$ cat src/rtl/stream_mux_rr.sv
// N-input valid/ready stream multiplexer with round-robin or fixed-priority arbitration
// and a single registered output stage; each message is tagged with its source index.
module stream_mux_rr #(
  parameter int unsigned nbits   = 8,
  parameter int unsigned ninputs = 4,
  parameter bit          rr_mode = 1'b1,
  localparam int unsigned sbits  = (ninputs > 1) ? $clog2(ninputs) : 1
) (
  input  logic                       clk,
  input  logic                       rst,
  input  logic [ninputs-1:0]         in_val,
  output logic [ninputs-1:0]         in_rdy,
  input  logic [ninputs*nbits-1:0]   in_msg,
  output logic                       out_val,
  input  logic                       out_rdy,
  output logic [nbits-1:0]           out_msg,
  output logic [sbits-1:0]           out_sel
);

  logic             full_q, full_d;
  logic [nbits-1:0] msg_q, msg_d;
  logic [sbits-1:0] sel_q, sel_d;
  logic [sbits-1:0] ptr_q, ptr_d;

  logic             grant_found;
  logic [sbits-1:0] grant_idx;
  logic [sbits:0]   scan_idx;
  logic             acc_en;
  logic             accept;
  logic [nbits-1:0] lanes [ninputs];

  for (genvar i = 0; i < ninputs; i++) begin : g_lanes
    assign lanes[i] = in_msg[i*nbits +: nbits];
  end

  // Round-robin scans ptr, ptr+1, ... modulo ninputs; the extra bit of scan_idx
  // lets the wrap be done by a single compare-and-subtract.
  always_comb begin
    grant_found = 1'b0;
    grant_idx   = '0;
    scan_idx    = '0;
    if (rr_mode) begin
      for (int off = 0; off < ninputs; off++) begin
        scan_idx = {1'b0, ptr_q} + (sbits+1)'(off);
        if (scan_idx >= (sbits+1)'(ninputs)) begin
          scan_idx = scan_idx - (sbits+1)'(ninputs);
        end
        if (!grant_found && in_val[scan_idx[sbits-1:0]]) begin
          grant_found = 1'b1;
          grant_idx   = scan_idx[sbits-1:0];
        end
      end
    end else begin
      for (int i = ninputs - 1; i >= 0; i--) begin
        if (in_val[i]) begin
          grant_found = 1'b1;
          grant_idx   = sbits'(i);
        end
      end
    end
  end

  assign acc_en = !full_q || out_rdy;
  assign accept = grant_found && acc_en && !rst;

  always_comb begin
    in_rdy = '0;
    if (accept) begin
      in_rdy[grant_idx] = 1'b1;
    end
  end

  always_comb begin
    full_d = full_q;
    msg_d  = msg_q;
    sel_d  = sel_q;
    ptr_d  = ptr_q;
    if (accept) begin
      full_d = 1'b1;
      msg_d  = lanes[grant_idx];
      sel_d  = grant_idx;
      if (rr_mode) begin
        ptr_d = (grant_idx == sbits'(ninputs - 1)) ? '0 : grant_idx + 1'b1;
      end
    end else if (out_rdy) begin
      full_d = 1'b0;
    end
  end

  always_ff @(posedge clk) begin
    if (rst) begin
      full_q <= 1'b0;
      msg_q  <= '0;
      sel_q  <= '0;
      ptr_q  <= '0;
    end else begin
      full_q <= full_d;
      msg_q  <= msg_d;
      sel_q  <= sel_d;
      ptr_q  <= ptr_d;
    end
  end

  assign out_val = full_q;
  assign out_msg = msg_q;
  assign out_sel = sel_q;

endmodule

$ cat config.mk
export PLATFORM = ihp-sg13g2
export DESIGN_NAME = stream_mux_rr
export DESIGN_NICKNAME = d
export VERILOG_FILES = /design/src/rtl/stream_mux_rr.sv
export SDC_FILE = /design/constraint.sdc
export NUM_CORES = 1
export LEC_CHECK = 0
export BUFFER_PORTS_ARGS = -buffer_cell sg13g2_buf_1
export CORE_MARGIN = 18
export CORE_UTILIZATION = 49
export DETAILED_ROUTE_END_ITERATION = 7
export PLACE_DENSITY = 0.82
export RECOVER_POWER = 50
export SETUP_SLACK_MARGIN = 0.05
export SLEW_MARGIN = 20
export SYNTH_ARGS = -nofsm -noshare
export SYNTH_HDL_FRONTEND = slang
export SYNTH_SLANG_ARGS = --single-unit
$ cat constraint.sdc
create_clock -name clk -period 1.5 [get_ports clk]
set_input_delay 0.075 -clock clk [delete_from_list [all_inputs] [get_ports clk]]
set_output_delay 0.075 -clock clk [all_outputs]
set_load 0.01 [all_outputs]
==> results of run 1 <==
## metal layers
metal / GRT usage [%] / up-vias
Metal1: - / 621
Metal2: 16.2 / 521
Metal3: 11.4 / 33
Metal4: 0 / 0
Metal5: 0 / -
## placed cells by master, fill, tap and decap left out, types with 5 or more instances in the layout
cell,Yosys,layout
a21oi_1,5,5
dfrbpq_1,13,13
tiehi,1,13
nor2_1,7,7
or3_1,9,9
o21ai_1,18,18
buf_1,0,67
and2_1,8,8
a221oi_1,9,9
nand3b_1,16,16
a21oi_2,8,8
## kinds of logic (layout without fill, tap and decap cells)
family / count (synthesis) / after routing / synth area share (%)
AO/OA/AOI/OAI: 41 / 41 / 23.5
buffers and inverters: 13 / 75 / 10.3
XOR/XNOR: 1 / 1 / 0.727
AND/OR/NAND/NOR: 60 / 60 / 32.4
flip-flops: 13 / 13 / 31.9
multiplexers: 1 / 1 / 0.909
other: 1 / 13 / 0.364
## cells in the mapped netlist (all sizes together)
cell type,n
a21o,1
a21oi,13
a221oi,9
and2,8
buf,10
dfrbpq,13
inv,3
mux2,1
nand2,5
nand2b,3
nand3b,16
nor2,9
nor2b,3
nor3,3
nor4,1
o21ai,18
or2,2
or3,9
or4,1
tiehi,1
xnor2,1
## report_power, final
group	internal, mW	switching [mW]	total [mW]
clock network	0.0424	0.0754	0.118
registers	0.528	0.0173	0.546
logic	0.122	0.163	0.284
total	0.693	0.255	0.948
## final timing paths
kind | slack, ns | end | from | depth (start not counted)
worst min-delay path | 0.10 | out_sel[1] | rst | 2
worst max-delay path | 0.15 | in_rdy[1] | ptr_q[1] | 7
worst min register to register | 0.30 | out_sel[0] | out_sel[0] | 2
worst max register to register | 0.18 | out_msg[3] | ptr_q[1] | 7
## state kept, by name (all words and copies together), names as in the netlist
signal and flops:
out_sel 2, out_val 1, out_msg 8, ptr_q 2
## metrics by stage
stage	utilization, %	total power, mW	area, sq um	setup slack (ns)
after floorplan	-	0.778	2080	0.423
after global placement	62.3	0.830	2390	0.259
after detailed placement	62.3	0.842	2390	0.193
after CTS	63.2	0.955	2420	0.120
after global routing	63.1	1.01	2420	0.0265
final	63.1	0.948	2420	0.146
## final cells by class
cell class              instances  share of cell area, %
multi-input cells             103                   47.3
clock buffers                   3                   1.13
tie cells                      13                   3.90
inverters                       3                  0.675
flip-flops and latches         13                   26.3
repair buffers                 68                   20.5
clock inverters                 1                  0.225
## critical path, stage by stage (launching register included)
cell and delay [ns]:
dfrbpq_1 0.28, nand2_2 0.09, a221oi_1 0.16, buf_1 0.18, buf_1 0.12, nor2_1 0.09, nor2_1 0.08, buf_1 0.10
## timing repair
action	in CTS	in global routing
setup buffers	0	0
gates resized for setup	0	2
setup endpoints to repair	0	4
==> results_dict.tcl, run 1 <==
set metrics [dict create \
    vias_per_cell 5.76 \
    antenna_found_initial 0 \
    grt_setup_unrepaired "true" \
    period_minus_slack_ns 1.35 \
    gp_congestion 0.529 \
    seqCellArea_sq_um 637 \
    drt-wirelength-per-cell_um 22.9 \
    drv_slew 0 \
    clockBufferDepth 2 \
    dieArea_sq_mm 0.00996 \
    ctsHoldBuffers 0 \
    ios 54 \
    synth_cell_types 28 \
    netlist.area_leader.share_pct 31.9 \
    cp.arrival_ns 1.28 \
    synth-seq-area-share_pct 31.9 \
    drt-metal2-wl_um 2190 \
    multi_input_area_sq_mm 0.00114 \
    top_layer_used "Metal4" \
    yosysTopAreaCell "dfrbpq_1" \
    metal4_wirelength_um 189 \
    yosys_warnings 1 \
    htreeDepth 1 \
    firstDrtPassIters 4 \
    io_buffers 53 \
    cts-buffers-inserted 3 \
    dp_hpwl_um 4010 \
    fp-row-count 16 \
    area_growth_pct 21.2 \
    crit_required_ns 1.42 \
    instances_no_fill 204 \
    dp.cells 200 \
    dieWidth_um 99.8 \
    setup_tns_ns 0 \
    nNetsFinal 244 \
    die_y_um 99.8 \
    setup_viol 0 \
    via_count 1175 \
    hp-class "in -> reg" \
    vdd_ir_drop_max_uv 2370 \
    drv_cap 0 \
    route.detailed.drc 0 \
    grtUsageTotal_pct 6.75 \
    syn_area_sq_mm 0.00200 \
    grt_pass1_wl_um 7250 \
    drv_fanout 0 \
    avgSynthCellArea_sq_um 15.4 \
    max_freq_ghz 0.738 \
    status "finished, final reports clean" \
    drt_iter0_markers 74 \
    worst_pin_slew_ns 0.221 \
    core_area_sq_mm 0.00383 \
    max_slew_margin_pct 91.2 \
    leakage_nw 93.5 \
    wl_metal3_um 2280 \
    fillers 233 \
    synth_seq_cells 13 \
    grt_max_degree 9 \
    powerDensity_mw_per_mm2 392 \
    hold_viol_final 0 \
    gr-total-overflow 0 \
    diodes 0 \
    period_share_pct 90.3 \
    ant_nets 0 \
    root_buffer "buf_2" \
    holdWs_ns 0.101 \
    start_util_pct 52.1 \
    synth_area_leaders "dfrbpq_1 (32%), nand3b_1 (10%), o21ai_1 (8.2%), buf_8 (7.1%), a221oi_1 (6.5%)" \
    worstPathMaxFanout 8 \
    worstSetupEndpointType "output port" \
    synthCells 130 \
    clk_pin_slew_ns 0.08 \
    grt_pass1_vias 1195 \
    well_tap_count 0 \
    drive_gt1_share_pct 8.82 \
    critPathKind "reg -> out" \
    wl_um 4660 \
    clk_latency_ns 0.17 \
    cts_sinks 13 \
    critPathLaunchType "register" \
    fin_skew_ns 0.00147 \
    cts_tree "built" \
]
Note: power is estimated with default switching activity, not from simulation.
==> run 2, diff against run 1 <==
- SETUP_SLACK_MARGIN: 0.05 -> 0.3
==> run 2 against run 1 <==
Compared with the run above:
- clock-buffer cell count unchanged
- clock skew decreased by 0.00089 ns
- power increased by 7.0%
- cell area increased by 11%
- sequential power about the same
- combinational power increased by 24%
==> results_dict.tcl, run 2 (same netlist as run 1, synthesis figures left out) <==
set metrics [dict create \
    worstPathMaxFanout 6 \
    die_y_um 99.8 \
    period_share_pct 80.1 \
    path_buf_inv 1 \
    cp_top_family "simple AND/OR/NAND/NOR gates" \
    hold_start "rst" \
    firstDrtPassIters 4 \
    cts-buffers-inserted 3 \
    worst_path_largest_cell_delay_ns 0.28 \
    layout_common_cells "buf_1 (76), o21ai_1 (18), nand3b_1 (16)" \
    r2r_start "ptr_q[1]" \
    drt-wirelength-per-cell_um 23.0 \
    via_count 1298 \
    dp_hpwl_um 4010 \
    worst_pin_slew_ns 0.227 \
    vdd_ir_drop_max_uv 1980 \
    grt_pass1_wl_um 7670 \
    hp-class "in -> reg" \
    gr-total-overflow 0 \
    grt_pass1_vias 1237 \
    htreeDepth 1 \
    clockBufferDepth 2 \
    period_minus_slack_ns 1.20 \
    worst_r2r_endpoint "out_msg[5]" \
    fillers 209 \
    cp_cell_sequence "nor2b_1 -> or3_1 -> or4_2 -> nor3_2 -> buf_2" \
    grt_max_degree 9 \
    ctsHoldBuffers 0 \
    regToRegSetupSlack_ns 0.33 \
    drv_slew 0 \
    critPathLaunchType "register" \
    drive_gt1_share_pct 17.3 \
    status "finished, final reports clean" \
    well_tap_count 0 \
    max_slew_margin_pct 90.9 \
    powerDensity_mw_per_mm2 377 \
    fp-row-count 16 \
    max_freq_ghz 0.832 \
    cts_sinks 13 \
    dieArea_sq_mm 0.00996 \
    drv_fanout 0 \
    diodes 0 \
    gp_congestion 0.529 \
    clk_pin_slew_ns 0.08 \
    hold_depth 2 \
    clk_latency_ns 0.17 \
    ios 54 \
    r2r_cells 7 \
    worstSetupEndpointType "output port" \
    nNetsFinal 266 \
    largest_reg_flops 8 \
    grtUsageTotal_pct 7.18 \
    setup_viol 0 \
    final_common_cell "buf_1" \
    drt_iter0_markers 84 \
    route.detailed.drc 0 \
    power_mw 1.01 \
    critPathKind "reg -> out" \
    root_buffer "buf_2" \
    vias_per_cell 5.74 \
    wl_um 5200 \
    area_growth_pct 34.8 \
    drv_cap 0 \
    antenna_found_initial 0 \
    setup_tns_ns 0 \
    cp_slowest_cell "or4_2" \
    grt_setup_unrepaired "true" \
    core_area_sq_mm 0.00383 \
    leakage_nw 82.9 \
    dieWidth_um 99.8 \
    crit_required_ns 1.42 \
    io_buffers 53 \
    start_util_pct 52.1 \
    hold_viol_final 0 \
    holdPathEnd "out_sel[1]" \
    ant_nets 0 \
    cp.arrival_ns 1.13 \
    fin_skew_ns 0.000578 \
    cts_tree "built" \
]
run 2: how the worst max path moves through the flow:
stage	startpoint	end	slack, ns	depth (start not counted)
2_1_floorplan	out_val	out_msg[0]	0.42	7
3_3_place_gp	ptr_q[1]	out_msg[5]	0.26	7
3_5_place_dp	ptr_q[1]	out_msg[5]	0.19	7
4_1_cts	ptr_q[1]	in_rdy[3]	0.30	7
5_1_grt	out_val	in_rdy[3]	0.21	5
6_report	out_val	in_rdy[3]	0.30	5
run 2: metal layers:
| metal | global-route usage [%] | routed length (um) |
|---|---|---|
| Metal2 | 18.0 | 2490 |
| Metal3 | 11.5 | 2420 |
| Metal4 | 0 | 283 |
| Metal5 | 0 | 0 |
run 2: repair_timing:
action / in CTS / in global routing
setup buffers: 10 / 12
resized for setup: 12 / 16
endpoints found under the setup margin: 13 / 12
pin swaps: 4 / 16
run 2: report_power, final:
part / total [mW] / switching [mW] / internal [mW]
sequential: 0.547 / 0.0163 / 0.531
clock: 0.115 / 0.0731 / 0.0424
combinational: 0.352 / 0.187 / 0.165
run 2: metrics by stage:
| stage | setup WS (ns) | instance area, sq um | hold WS, ns | cells | utilization (%) |
|---|---|---|---|---|---|
| 2_1_floorplan | 0.423 | 2080 | 0.128 | 142 | - |
| 3_3_place_gp | 0.259 | 2390 | 0.275 | 200 | 62.3 |
| 3_5_place_dp | 0.193 | 2390 | 0.278 | 200 | 62.3 |
| 4_1_cts | 0.302 | 2530 | 0.0959 | 214 | 66.0 |
| 5_1_grt | 0.209 | 2690 | 0.103 | 226 | 70.2 |
| 6_report | 0.298 | 2690 | 0.121 | 226 | 70.2 |
run 2: layout make-up:
class | count | area [sq um] | area share, %
clock buffer | 3 | 27.2 | 1.01
sequential | 13 | 640 | 23.8
multi-input combinational | 103 | 1180 | 43.8
clock inverter | 1 | 5.44 | 0.202
timing repair buffer | 90 | 728 | 27.0
inverter | 3 | 16.3 | 0.607
tie | 13 | 94.3 | 3.51
==> run 3, diff against run 2 <==
- clock period: 1.5 -> 1.23 ns (I/O delays scaled with it)
==> run 3 against run 2 <==
Compared with the run above:
- largest power group unchanged
- combinational power is 27% higher
- critical path depth rose by 4
- critical endpoint is now out_msg[7]
- the run now ends with setup timing unresolved
- clock power increased by 26%
- sequential power is 22% higher
- first-iteration DRC count grew 40%
- worst hold slack lost 0.039 ns
- cell area grew 0.13%
- non-clock buffer count down 9
- register-to-register slack got worse by 0.38 ns
==> results_dict.tcl, run 3 (same netlist as run 1, synthesis figures left out) <==
set metrics [dict create \
    multi_input_area_sq_mm 0.00120 \
    cts-buffers-inserted 3 \
    wl_um 5220 \
    root_buffer "buf_2" \
    max_freq_ghz 0.781 \
    largest_reg_flops 8 \
    comb_power_share_pct 35.4 \
    drv_fanout 0 \
    io_buffers 53 \
    vias_per_cell 5.82 \
    grtUsageTotal_pct 7.33 \
    pwr-share-clk_pct 11.5 \
    hold_start "rst" \
    setup_tns_ns -0.0886 \
    core_area_sq_mm 0.00383 \
    period_minus_slack_ns 1.28 \
    hp-class "in -> reg" \
    grt_pass1_wl_um 7800 \
    hold_viol_final 0 \
    critPathKind "reg -> reg" \
    grt_max_degree 9 \
    powerDensity_mw_per_mm2 467 \
    cts_sinks 13 \
    well_tap_count 0 \
    fp-row-count 16 \
    layout_common_cells "buf_1 (60), o21ai_1 (18), buf_2 (18)" \
    seqCellArea_sq_um 640 \
    gr-total-overflow 0 \
    drv_cap 0 \
    area_growth_pct 35.0 \
    fin_skew_ns 0.000229 \
    crit_start "ptr_q[1]" \
    fin_ws_ns -0.0498 \
    clk_pin_slew_ns 0.08 \
    cts_tree "built" \
    p_sw_mw 0.349 \
    final_common_cell "buf_1" \
    r2r_start "ptr_q[1]" \
    leakage_nw 87.8 \
    dieWidth_um 99.8 \
    status "finished, violations left" \
    diodes 0 \
    fillers 192 \
    via_count 1262 \
    critPathLaunchType "register" \
    fin_util_pct 70.3 \
    ant_nets 0 \
    dieArea_sq_mm 0.00996 \
    gp_congestion 0.541 \
    period_share_pct 104 \
    violations "setup timing" \
    place_worst_setup_slack_ns 0.0341 \
    ctsHoldBuffers 0 \
    route.detailed.drc 0 \
    htreeDepth 1 \
    grt_setup_unrepaired "true" \
    max_slew_margin_pct 91.9 \
    start_util_pct 52.1 \
    die_y_um 99.8 \
    dp_hpwl_um 3950 \
    antenna_found_initial 0 \
    crit_required_ns 1.30 \
    drv_slew 0 \
    drt-wirelength-per-cell_um 24.1 \
    cp.arrival_ns 1.35 \
    nNetsFinal 257 \
    firstDrtPassIters 4 \
    vdd_ir_drop_max_uv 5580 \
    swShare_pct 27.7 \
    clk_latency_ns 0.18 \
    p_int_mw 0.910 \
    worst_pin_slew_ns 0.202 \
    drt_iter0_markers 118 \
    setup_viol 5 \
    worstPathMaxFanout 6 \
    clockBufferDepth 2 \
    worstSetupEndpointType "register" \
    drive_gt1_share_pct 23.0 \
    grt_pass1_vias 1254 \
    power_frac_seq_pct 53.0 \
    ios 54 \
]
[run 3: changes by cell type in the layout (fill, tap and decap cells not counted), sizes merged]
cell	previous run	this run
buf	93	84
[run 3: layout make-up]
cell class              count  area share [%]
multi-input cells         103            44.4
repair buffers             81            26.5
flip-flops and latches     13            23.8
tie cells                  13            3.50
clock buffers               3            1.01
inverters                   3           0.606
clock inverters             1           0.202
[run 3: timing repair]
| item | CTS | global route |
|---|---|---|
| setup buffers | 8 | 5 |
| resized for setup | 18 | 15 |
| setup endpoints to repair | 16 | 16 |
| pin swaps | 15 | 10 |
[run 3: final timing paths]
| check | end | slack, ns | cells past startpoint |
|---|---|---|---|
| setup / recovery | out_msg[7] | -0.05 | 9 |
| setup reg to reg | out_msg[7] | -0.05 | 9 |
| hold reg to reg | out_sel[0] | 0.31 | 2 |
| hold / removal | out_sel[1] | 0.08 | 2 |
[run 3: power by group through the flow]
stage | registers, mW | clock network (mW) | logic [mW]
6_report | 0.668 | 0.145 | 0.446
5_1_grt | 0.670 | 0.168 | 0.481
4_1_cts | 0.666 | 0.153 | 0.402
3_5_place_dp | 0.682 | 0 | 0.349
3_3_place_gp | 0.679 | 0 | 0.342
2_1_floorplan | 0.689 | 0 | 0.261
[run 3: worst max-delay path, stage by stage, from the launching register on]
cell and delay [ns]:
dfrbpq_2 0.23, buf_8 0.08, nand2_2 0.05, a221oi_1 0.17, buf_2 0.17, buf_8 0.10, buf_1 0.08, nand3b_1 0.08
a21oi_1 0.06, or3_1 0.15
[run 3: per-stage QoR]
stage / instances / hold slack [ns] / power, mW / instance area (sq um)
5_1_grt: 217 / 0.0691 / 1.32 / 2690
3_5_place_dp: 200 / 0.275 / 1.03 / 2400
6_report: 217 / 0.0823 / 1.26 / 2690
3_3_place_gp: 200 / 0.263 / 1.02 / 2400
4_1_cts: 212 / 0.0720 / 1.22 / 2610
2_1_floorplan: 142 / 0.114 / 0.951 / 2090
[run 3: routing by layer]
metal / part of all wire (%) / wire, um / global-route usage [%] / vias up
Metal1: - / - / - / 642
Metal2: 55 / 2890 / 19.8 / 591
Metal3: 42 / 2180 / 10.6 / 29
Metal4: 2.9 / 152 / 0.101 / 0
Metal5: 0 / 0 / 0 / -
